File: src/rtl/cal_pkg.sv
// Shared types and constants for the calculator divider.
// The FSM walks IDLE -> RUN -> DONE, and DONE commits the results.
package cal_pkg;

    typedef enum logic [1:0] {
        IDLE = 2'd0,
        RUN  = 2'd1,
        DONE = 2'd2
    } state_t;

    localparam int DW_DEF = 8;
    localparam int VW_DEF = 4;

    // Wide enough for any practical DW. Users slice off the low DW bits.
    localparam logic [63:0] DZ_QUOT = '1;

endpackage

File: src/rtl/cal_div_step.sv
// One combinational restoring-division step.
// Shift in one dividend bit and subtract the divisor when it fits.
module cal_div_step #(
    parameter int VW = 4
) (
    input  logic [VW:0]   i_p,
    input  logic          i_bit,
    input  logic [VW-1:0] i_divisor,
    output logic [VW:0]   o_p,
    output logic          o_qbit
);

    logic [VW:0] w_t;
    logic [VW:0] w_d;

    assign w_t = {i_p[VW-1:0], i_bit};
    assign w_d = {1'b0, i_divisor};

    // A set top bit in P would make the true T exceed any VW-bit divisor.
    assign o_qbit = i_p[VW] | (w_t >= w_d);
    assign o_p    = o_qbit ? (w_t - w_d) : w_t;

endmodule

File: src/rtl/cal_div.sv
// Sequential unsigned restoring divider. It produces one quotient bit per clock
// and uses a start/done handshake.
module cal_div
    import cal_pkg::*;
#(
    parameter int DW = DW_DEF,
    parameter int VW = VW_DEF
) (
    input  logic          i_clk,
    input  logic          i_rst,
    input  logic          i_start,
    input  logic [DW-1:0] i_dividend,
    input  logic [VW-1:0] i_divisor,
    output logic          o_busy,
    output logic          o_done,
    output logic [DW-1:0] o_quotient,
    output logic [VW-1:0] o_remainder,
    output logic          o_div_zero
);

    localparam int CW = $clog2(DW);

    state_t        r_state;
    state_t        w_state_nxt;
    logic [DW-1:0] r_a;
    logic [DW-1:0] r_q;
    logic [VW-1:0] r_d;
    logic [VW:0]   r_p;
    logic [CW-1:0] r_cnt;
    logic          r_dz;
    logic [VW:0]   w_p_nxt;
    logic          w_qbit;

    cal_div_step #(.VW(VW)) u_step (
        .i_p       (r_p),
        .i_bit     (r_a[DW-1]),
        .i_divisor (r_d),
        .o_p       (w_p_nxt),
        .o_qbit    (w_qbit)
    );

    // RUN performs DW-1 steps. DONE performs the last step and commits it, so
    // the results appear DW edges after acceptance.
    always_comb begin
        w_state_nxt = r_state;
        unique case (r_state)
            IDLE: if (i_start) w_state_nxt = (i_divisor == '0) ? DONE : RUN;
            RUN:  if (r_cnt == CW'(DW-2)) w_state_nxt = DONE;
            DONE: w_state_nxt = IDLE;
            default: w_state_nxt = IDLE;
        endcase
    end

    always_ff @(posedge i_clk or posedge i_rst) begin
        if (i_rst) r_state <= IDLE;
        else       r_state <= w_state_nxt;
    end

    assign o_busy = (r_state != IDLE);

    always_ff @(posedge i_clk or posedge i_rst) begin
        if (i_rst) begin
            r_a         <= '0;
            r_q         <= '0;
            r_d         <= '0;
            r_p         <= '0;
            r_cnt       <= '0;
            r_dz        <= 1'b0;
            o_done      <= 1'b0;
            o_quotient  <= '0;
            o_remainder <= '0;
            o_div_zero  <= 1'b0;
        end else begin
            o_done <= (r_state == DONE);
            unique case (r_state)
                IDLE: begin
                    if (i_start) begin
                        r_a   <= i_dividend;
                        r_d   <= i_divisor;
                        r_p   <= '0;
                        r_q   <= '0;
                        r_cnt <= '0;
                        r_dz  <= (i_divisor == '0);
                    end
                end
                RUN: begin
                    r_p   <= w_p_nxt;
                    r_q   <= {r_q[DW-2:0], w_qbit};
                    r_a   <= {r_a[DW-2:0], 1'b0};
                    r_cnt <= r_cnt + 1'b1;
                end
                DONE: begin
                    r_cnt <= '0;
                    if (r_dz) begin
                        o_quotient  <= DZ_QUOT[DW-1:0];
                        o_remainder <= '0;
                        o_div_zero  <= 1'b1;
                    end else begin
                        o_quotient  <= {r_q[DW-2:0], w_qbit};
                        o_remainder <= w_p_nxt[VW-1:0];
                        o_div_zero  <= 1'b0;
                    end
                end
                default: ;
            endcase
        end
    end

endmodule

File: config.mk
export PLATFORM = asap7
export DESIGN_NAME = cal_div
export DESIGN_NICKNAME = d
export VERILOG_FILES = /design/src/rtl/cal_pkg.sv /design/src/rtl/cal_div_step.sv /design/src/rtl/cal_div.sv
export SDC_FILE = /design/constraint.sdc
export NUM_CORES = 1
export LEC_CHECK = 0
export BUFFER_PORTS_ARGS = -buffer_cell BUFx4_ASAP7_75t_R
export CAP_MARGIN = 15
export CORE_MARGIN = 1
export CORE_UTILIZATION = 45
export CORNER = TC
export CTS_CLUSTER_DIAMETER = 30
export DETAILED_ROUTE_END_ITERATION = 8
export PLACE_DENSITY = 0.7
export SLEW_MARGIN = 20
export SYNTH_ARGS = -nofsm -noshare
export SYNTH_HDL_FRONTEND = slang
export SYNTH_SLANG_ARGS = --single-unit
File: constraint.sdc
# times in ps, capacitances in fF
create_clock -name i_clk -period 270 [get_ports i_clk]
set_clock_uncertainty 15 [all_clocks]
set_input_delay 54 -clock i_clk [delete_from_list [all_inputs] [get_ports i_clk]]
set_output_delay 54 -clock i_clk [all_outputs]
set_load 1 [all_outputs]
==> results.txt, run 1 <==
Die W: 10.6 µm
Clock root cell: BUFx2
Tmin final: 287 ps
Syn avg cell area: 0.159 µm²
Layout Nets: 334
Worst setup margin: -17.5 ps
Post-synthesis sequential area ratio: 50.3%
GRT Total Usage: 7.09%
Unrepaired setup endpoints after global routing: true
Die footprint: 112 µm²
Part of the power in registers: 33.9%
CTS tree: built
Synth cell types: 37
Total gr overflow: 0
DRT Pass-1 Iters: 4
Outcome: finished, violations left
Detailed Route WL: 584 µm
# diodes: 0
Worst Tran Pin Value: 97.9 ps
Pin count of the biggest net entering global routing: 35
Vias per Instance: 6.06
Worst relative slew slack: 69.4%
Switch Pwr: 459 µW
CTS H-tree lvls: 2
Ys async rst share: 100%
Synth-to-Final Area Change: 31.1%
Vias: 2307
Compound-Gate Fraction of Synth Area: 27.9%
Final setup fails: 11
# port buffers: 29
Vias in the first global route: 2179
Required @ worst endpoint: 297 ps
Crit-path max FO: 4
Die Ht: 10.6 µm
Final Hold Viols: 0
Worst Setup Path Type: reg -> reg
Most frequent cells in the layout: DFFASRHQNx1 (44), TIEHIx1 (44), BUFx3 (34)
Post-synthesis xor/xnor area fraction: 2.02%
Total CTS buffers: 5
Largest family of logic cells by synthesized area: compound AO/OA/AOI/OAI gates
IO Pins: 30
Antenna-violating nets left: 0
Switch share: 40.2%
LEAKAGE: 0.0297 µW
Period utilization: 106%
CP Launch Type: flop
Clock Latency Late Sink: 58 ps
Average wire per cell in the routed design: 1.53 µm
Power Internal: 683 µW
Clk slew on worst S/H paths: 43 ps
Row Count: 31
Clock tree sinks: 44
Max Fclk: 3480 MHz
Initial Utilization: 46.4%
RD Place Congestion: 0.531
Max Transition Viols Final: 0
MaxCap Viol Count: 0
Number of fill cells in the layout: 379
Yosys reg bits: 44
Min Hold Slack: 4.44 ps
Syn Inst Count: 208
Clock share of power: 8.3%
DRC violations left: 0
Failing checks: negative setup slack
Critical Path AT: 314 ps
Final core occ: 60.9%
Pre-CTS WS: -18.2 ps
DR iter-0 viols: 37
Proportion of layout cells with a drive suffix above 1: 38.6%
Core area: 71.4 µm²
Ys flop type: DFFASRHQNx1
Logic gate share of total power: 57.7%
Mapped Area: 33.2 µm²
Clock buffer depth: 2
First-pass GRT wire length: 1020 µm
Post-synthesis simple-gate area fraction: 11.0%
HPWL after DPL: 444 µm
CP endpoint kind: flop
Peak supply drop: 0.00589 V
Worst Hold Class: in -> reg
Post-synthesis adder-cell area fraction: 1.41%
PwrDens: 26300 mW/mm²
Yosys warns: 1
-- synth_stat cells, types with 2 or more instances --
cell	n	share of area, %
AND2x2	4	1.1
AND3x1	9	2.4
AO21x1	5	1.3
AO221x1	4	1.8
AO22x2	2	0.88
AO31x2	2	1.4
AO32x1	3	1.1
AO32x2	2	0.79
AOI21x1	16	5.6
AOI22x1	2	0.88
BUFx2	10	2.2
DFFASRHQNx1	44	50
INVx1	29	3.8
MAJx2	2	0.79
NAND2x1	18	4.7
OA211x2	9	3.2
OA21x2	8	2.5
OAI21x1	3	1.1
OAI22x1	12	5.3
OR2x2	3	0.79
OR3x1	3	0.79
OR4x1	2	0.62
XNOR2x1	2	1.1
-- area by class of cell --
class,count,area (µm²),share of cell area [%]
repair buffers,71,6.78,15.6
multi-input cells,120,14.1,32.4
inverters,32,1.56,3.59
tie cells,44,1.92,4.43
clock buffers,5,0.365,0.838
clock inverters,3,0.277,0.637
flip-flops and latches,44,16.7,38.4
well taps,62,1.81,4.16
-- power by group through the flow --
stage | Clock, µW | Sequential, µW | Combinational [µW]
after floorplan | 0 | 386 | 465
after global placement | 0 | 396 | 621
after detailed placement | 0 | 398 | 627
after CTS | 96.4 | 388 | 654
after global routing | 102 | 395 | 692
final | 95.1 | 387 | 659
-- routing by layer --
metal	vias to the layer above	routed length (µm)	part of all wire [%]	GRT usage [%]
M1	894	-	-	-
M2	1273	216	37	16.0
M3	124	293	50	14.2
M4	16	60	10	2.58
M5	0	13	2.2	1.89
M6	0	0	0	0
M7	-	0	0	0
-- repair_timing --
action	4_1_cts	5_1_grt
gates resized for setup	1	4
endpoints found under the setup margin	13	13
setup buffers	7	1
hold endpoints to repair	1	5
hold buffers	1	4
pin swaps	8	2
-- stage by stage --
| step | power (µW) | instance area (µm²) | setup TNS (ps) | cells |
|---|---|---|---|---|
| floorplan | 852 | 35.1 | -114 | 251 |
| global placement | 1020 | 41.6 | -84.6 | 360 |
| detailed placement | 1020 | 41.6 | -110 | 360 |
| CTS | 1140 | 43.0 | -131 | 376 |
| global route | 1190 | 43.5 | -225 | 381 |
| finish | 1140 | 43.5 | -133 | 381 |
-- flip-flops by register name (all words and copies together) (netlist names) --
name and flops:
o_div_zero 1, o_done 1, o_quotient 8, o_remainder 4
r_a 8, r_cnt 3, r_d 4, r_dz 1
r_p 5, r_q 7, r_state 2
-- critical path: stages, from the launching register on --
cell and delay, ps:
DFFASRHQNx1 70, BUFx3 26, INVx4 8, OR3x2 36
AOI211x1 25, AO221x1 39, XNOR2x1 25, AO32x2 29
-- cell families after synthesis --
logic type      after synthesis
compound gates               72
xor+xnor                      4
fa+ha+maj                     3
buf+inv                      43
flops                        44
other cells                   1
simple gates                 41
-- path summary, 6_finish.rpt --
kind / from / endpoint / slack [ps] / cells past startpoint
setup / recovery: r_a[7] / r_p[0] / -17 / 7
hold / removal: i_divisor[2] / r_d[2] / 4 / 2
setup reg to reg: r_a[7] / r_p[0] / -17 / 7
hold reg to reg: r_a[0] / r_a[0] / 39 / 1
max in group asynchronous: i_rst / r_d[2] / 137 / 4
min in group asynchronous: i_rst / r_cnt[1] / 18 / 3
(Power assumes the default switching activity.)
==> inputs of run 2 (changes only) <==
- ABC_AREA: unset -> 1
- CORE_UTILIZATION: 45 -> 44
- PLACE_DENSITY: 0.7 -> 0.69
==> run 2 against run 1 <==
  * Sequential power fell by 3%
  * Power is 3.6% higher
  * Global-route usage down 0.90 points
  * Fmax up 1.8%
  * Final cell count increased by 1.6%
  * Non-clock buffer count is 19 lower
  * Flip-flop and latch count did not move
  * The run still ends with negative setup slack unresolved
  * Clock power rose by 30%
  * First-iteration DRC count rose by 92%
  * Critical path type unchanged
  * Design area is 2.4% lower
==> results.txt, run 2 <==
Total power: 1180 µW
Proportion of layout cells with a drive suffix above 1: 26.9%
Outcome: finished, violations left
Max Transition Viols Final: 0
Max Fclk: 3540 MHz
Pin count of the biggest net entering global routing: 45
Syn avg cell area: 0.149 µm²
Logic gate share of total power: 57.6%
Synth cell types: 31
Worst Hold Class: in -> reg
Sequential cell area: 16.7 µm²
# port buffers: 29
Final setup fails: 3
RR Startpoint: r_d[0]
Clock share of power: 10.5%
Min-delay src: i_divisor[2]
Synth-to-Final Area Change: 25.2%
Initial Utilization: 44.8%
Total CTS buffers: 5
Vias: 2195
Final design instance area without fill: 42.4 µm²
Min Hold Slack: 3.35 ps
Required @ worst endpoint: 290 ps
Post-synth top area share: 49.2%
Crit. Startpoint: r_d[0]
Yosys reg bits: 44
Top Registers: o_quotient x8, r_a x8, r_q x7
Switch Pwr: 498 µW
Pre-CTS WS: -3.59 ps
Reg-to-reg slack, setup: -12 ps
Period utilization: 105%
Mapped Area: 33.9 µm²
CP Launch Type: flop
Ys async rst share: 100%
Switch share: 42.1%
Die Ht: 10.8 µm
Average wire per cell in the routed design: 1.42 µm
Worst Setup Path Type: reg -> reg
Layout Nets: 338
LEAKAGE: 0.0274 µW
# diodes: 0
Part of the power in registers: 31.9%
Area of the multi-input gates: 13.7 µm²
Syn Inst Count: 228
CTS tree: built
Detailed Route WL: 550 µm
Setup TNS: -24.5 ps
Worst relative slew slack: 56.7%
Core area: 75.6 µm²
DRT Pass-1 Iters: 3
Post-synthesis sequential area ratio: 49.2%
Clock Latency Late Sink: 56 ps
Yosys warns: 1
Most frequent cells in the layout: DFFASRHQNx1 (44), TIEHIx1 (44), INVx1 (40)
Most common cell in the netlist: DFFASRHQNx1
Critical Path AT: 303 ps
Die footprint: 116 µm²
Vias per Instance: 5.67
Vias in the first global route: 2035
Ys flop type: DFFASRHQNx1
Crit-path max FO: 2
Die W: 10.8 µm
Antenna-violating nets left: 0
Total gr overflow: 0
CTS H-tree lvls: 2
MaxCap Viol Count: 0
Failing checks: negative setup slack
Number of fill cells in the layout: 433
Clock tree sinks: 44
GRT Total Usage: 6.19%
CP endpoint kind: flop
First-pass GRT wire length: 911 µm
Clock buffer depth: 2
Clock root cell: BUFx2
Power Internal: 685 µW
Most area-hungry cell type in the Yosys netlist: DFFASRHQNx1
IO Pins: 30
Peak supply drop: 0.00631 V
Final Hold Viols: 0
Clk slew on worst S/H paths: 41 ps
PwrDens: 27900 mW/mm²
Worst setup margin: -12.5 ps
Post-synth top cells: DFFASRHQNx1 (44), INVx1 (41), NAND2x1 (31), AO21x1 (16), NOR2x1 (16)
Worst Tran Pin Value: 139 ps
Row Count: 32
Cell Area, Placed: 40.7 µm²
DR iter-0 viols: 71
HPWL after DPL: 410 µm
DRC violations left: 0
RD Place Congestion: 0.541
Top cells by area, synth: DFFASRHQNx1 (49%), NAND2x1 (8.0%), INVx1 (5.3%), OAI21x1 (4.8%), AOI22x1 (4.3%)
Tmin final: 282 ps
Unrepaired setup endpoints after global routing: true
-- run 2: power by group through the flow --
stage / clock network [µW] / registers [µW] / logic [µW]
2_1_floorplan: 0 / 381 / 546
5_1_grt: 129 / 384 / 719
4_1_cts: 124 / 379 / 659
6_report: 124 / 377 / 681
3_3_place_gp: 0 / 389 / 645
3_5_place_dp: 0 / 390 / 650
-- run 2: path summary, 6_finish.rpt --
path / end / cells after the start
max: r_p[4] / 9
min: r_d[2] / 2
max reg2reg: r_p[4] / 9
min reg2reg: r_a[3] / 1
max in group asynchronous: o_remainder[0] / 3
min in group asynchronous: r_a[2] / 3
-- run 2: cell families after synthesis --
kind of cell | synth area share (%)
AO/OA/AOI/OAI | 22.3
AND/OR/NAND/NOR | 16.4
buffers and inverters | 10.4
flip-flops | 49.2
XOR/XNOR | 0.947
adder cells (fa/ha/maj) | 0.602
other | 0.129
-- run 2: layout make-up --
class / instances / share of cell area (%)
timing repair buffer: 52 / 12.0
sequential: 44 / 39.3
tap: 64 / 4.40
multi-input combinational: 129 / 32.3
tie: 44 / 4.54
clock buffer: 8 / 2.23
inverter: 46 / 5.22
-- run 2: worst max-delay path, stage by stage, from the launching register on --
cell and delay (ps):
DFFASRHQNx1 68, INVx1 17, NAND2x1 16, INVx1 14, FAx1 27, INVx1 13
OR3x1 36, AOI21x1 15, XOR2x2 29, OAI21x1 11
-- run 2: per-layer routing --
layer,track usage [%],wire [µm]
M2,14.4,215
M3,12.0,269
M4,2.19,50
M5,1.75,14
M6,0,0
M7,0,0
-- run 2: per-stage QoR --
step                      util, %  cells
after global routing         56.1    387
after detailed placement     53.9    372
final                        56.1    387
after global placement       53.9    372
after floorplan                 -    271
after CTS                    55.3    381
-- run 2: repair_timing --
item | 4_1_cts | 5_1_grt
pin swaps | 3 | 7
hold buffers | 0 | 0
setup buffers | 1 | 7
endpoints found under the setup margin | 9 | 15
resized for setup | 1 | 2
==> inputs of run 3 (changes only) <==
- SETUP_SLACK_MARGIN: unset -> 15.0
==> run 3 against run 2 <==
  * The run still ends with negative setup slack unresolved
  * Clock power fell by 15%
  * Register-to-register slack improved by 5 ps
  * Utilization rose by 0.35 points
  * Final cell count rose by 0.78%
  * Flip-flop and latch count did not move
  * Worst setup slack improved by 4.8 ps
  * Critical path depth did not move
==> results.txt, run 3 (synthesis results as in run 2) <==
Die footprint: 116 µm²
Number of fill cells in the layout: 406
Power Internal: 678 µW
Proportion of layout cells with a drive suffix above 1: 28.8%
HPWL after DPL: 414 µm
Antenna-violating nets left: 0
CP endpoint kind: flop
CP most frequent cell: INVx1
First-pass GRT wire length: 938 µm
DRC violations left: 0
IO Pins: 30
CTS H-tree lvls: 2
Average wire per cell in the routed design: 1.43 µm
Total gr overflow: 0
M4 wire length: 55 µm
Most frequent cells in the layout: DFFASRHQNx1 (44), TIEHIx1 (44), INVx1 (38)
Critical path's top delay family: flip-flops
Clock share of power: 9.0%
Crit. Startpoint: r_d[0]
DR iter-0 viols: 43
Part of the power in registers: 31.7%
Layout Nets: 341
CTS tree: built
CP Launch Type: flop
Unrepaired setup endpoints after global routing: true
Logic gate share of total power: 59.3%
Synth-to-Final Area Change: 26.0%
R2R cell count: 9
Vias per Instance: 5.63
RD Place Congestion: 0.543
Tmin final: 278 ps
Critical Path End: r_p[4]
Clock root cell: BUFx2
Crit-path max FO: 2
Reg-to-reg slack, setup: -8 ps
Required @ worst endpoint: 291 ps
Die Ht: 10.8 µm
Final setup fails: 3
Vias: 2195
Total CTS buffers: 5
Pre-CTS WS: -4.57 ps
Row Count: 32
Max Transition Viols Final: 0
Critical Path AT: 298 ps
Top Metal Used: M5
Worst Tran Pin Value: 135 ps
GRT Total Usage: 6.39%
RR Startpoint: r_d[0]
Peak supply drop: 0.00582 V
CP bufs+invs: 3
Max Fclk: 3600 MHz
Worst Hold Class: in -> reg
# diodes: 0
Clk slew on worst S/H paths: 39 ps
Clock buffer depth: 2
MaxCap Viol Count: 0
Worst Setup Path Type: reg -> reg
Top Registers: o_quotient x8, r_a x8, r_q x7
PwrDens: 27700 mW/mm²
Worst r2r dst: r_p[4]
# port buffers: 29
Worst path cell trace: INVx1, NAND2x1, INVx2, FAx1, INVx1, OR3x1, AOI21x1, XOR2x2, OAI21x1
Crit. path cell count: 9
M2 WL: 209 µm
M3 WL post-DR: 278 µm
Core area: 75.6 µm²
Worst setup margin: -7.67 ps
Switch share: 42.6%
Vias in the first global route: 2122
Initial Utilization: 44.8%
Switch Pwr: 503 µW
LEAKAGE: 0.0278 µW
Detailed Route WL: 556 µm
Worst relative slew slack: 57.9%
Clock tree sinks: 44
Die W: 10.8 µm
Clock Latency Late Sink: 55 ps
Period utilization: 103%
Setup TNS: -13.5 ps
Slowest stage cell on the critical path: DFFASRHQNx1
Pin count of the biggest net entering global routing: 45
Final Hold Viols: 0
DRT Pass-1 Iters: 4
Outcome: finished, violations left
Delay of the slowest critical-path stage: 66 ps
Failing checks: negative setup slack
-- run 3: changes by cell type in the layout (fill, tap and decap cells not counted), sizes merged --
cell	before	now
INV	46	47
BUF	60	62
-- run 3: timing repair --
action,4_1_cts,5_1_grt
gates resized for setup,4,6
hold buffers,0,0
setup buffers,8,2
endpoints found under the setup margin,28,18
pin swaps,8,11
-- run 3: metal layers --
layer / vias to the layer above / global-route usage (%)
M1: 878 / -
M2: 1207 / 14.1
M3: 92 / 12.9
M4: 18 / 2.47
M5: 0 / 1.83
M6: 0 / 0
M7: - / 0
-- run 3: worst min path at each step --
stage | slack [ps] | startpoint | endpoint | depth (start not counted)
CTS | 4 | i_divisor[1] | r_d[1] | 2
global route | 0.8 | i_divisor[3] | r_d[3] | 2
floorplan | 40 | r_a[3] | r_a[3] | 1
finish | 5 | i_divisor[3] | r_d[3] | 2
detailed placement | 43 | r_q[2] | o_quotient[3] | 1
global placement | 42 | r_q[2] | o_quotient[3] | 1
-- run 3: power groups by stage --
stage	Clock, µW	Combinational, µW	Sequential (µW)
6_report	106	701	374
3_3_place_gp	0	645	389
5_1_grt	113	738	381
2_1_floorplan	0	546	381
3_5_place_dp	0	651	390
4_1_cts	107	691	375
-- run 3: per-stage QoR --
stage,power (µW),hold slack [ps],std cells,cell area [µm²],util (%)
2_1_floorplan,927,40.1,271,35.8,-
3_3_place_gp,1030,42.4,372,40.7,53.9
3_5_place_dp,1040,42.7,372,40.7,53.9
4_1_cts,1170,4.44,388,42.3,56.0
5_1_grt,1230,0.816,390,42.7,56.5
6_report,1180,4.72,390,42.7,56.5
-- run 3: area by class of cell --
cell class / instances / area [µm²] / area share [%]
tie cells: 44 / 1.92 / 4.51
repair buffers: 55 / 5.39 / 12.6
clock inverters: 1 / 0.0729 / 0.171
well taps: 64 / 1.87 / 4.37
clock buffers: 7 / 0.714 / 1.67
inverters: 46 / 2.27 / 5.33
flip-flops and latches: 44 / 16.7 / 39.1
multi-input cells: 129 / 13.8 / 32.2
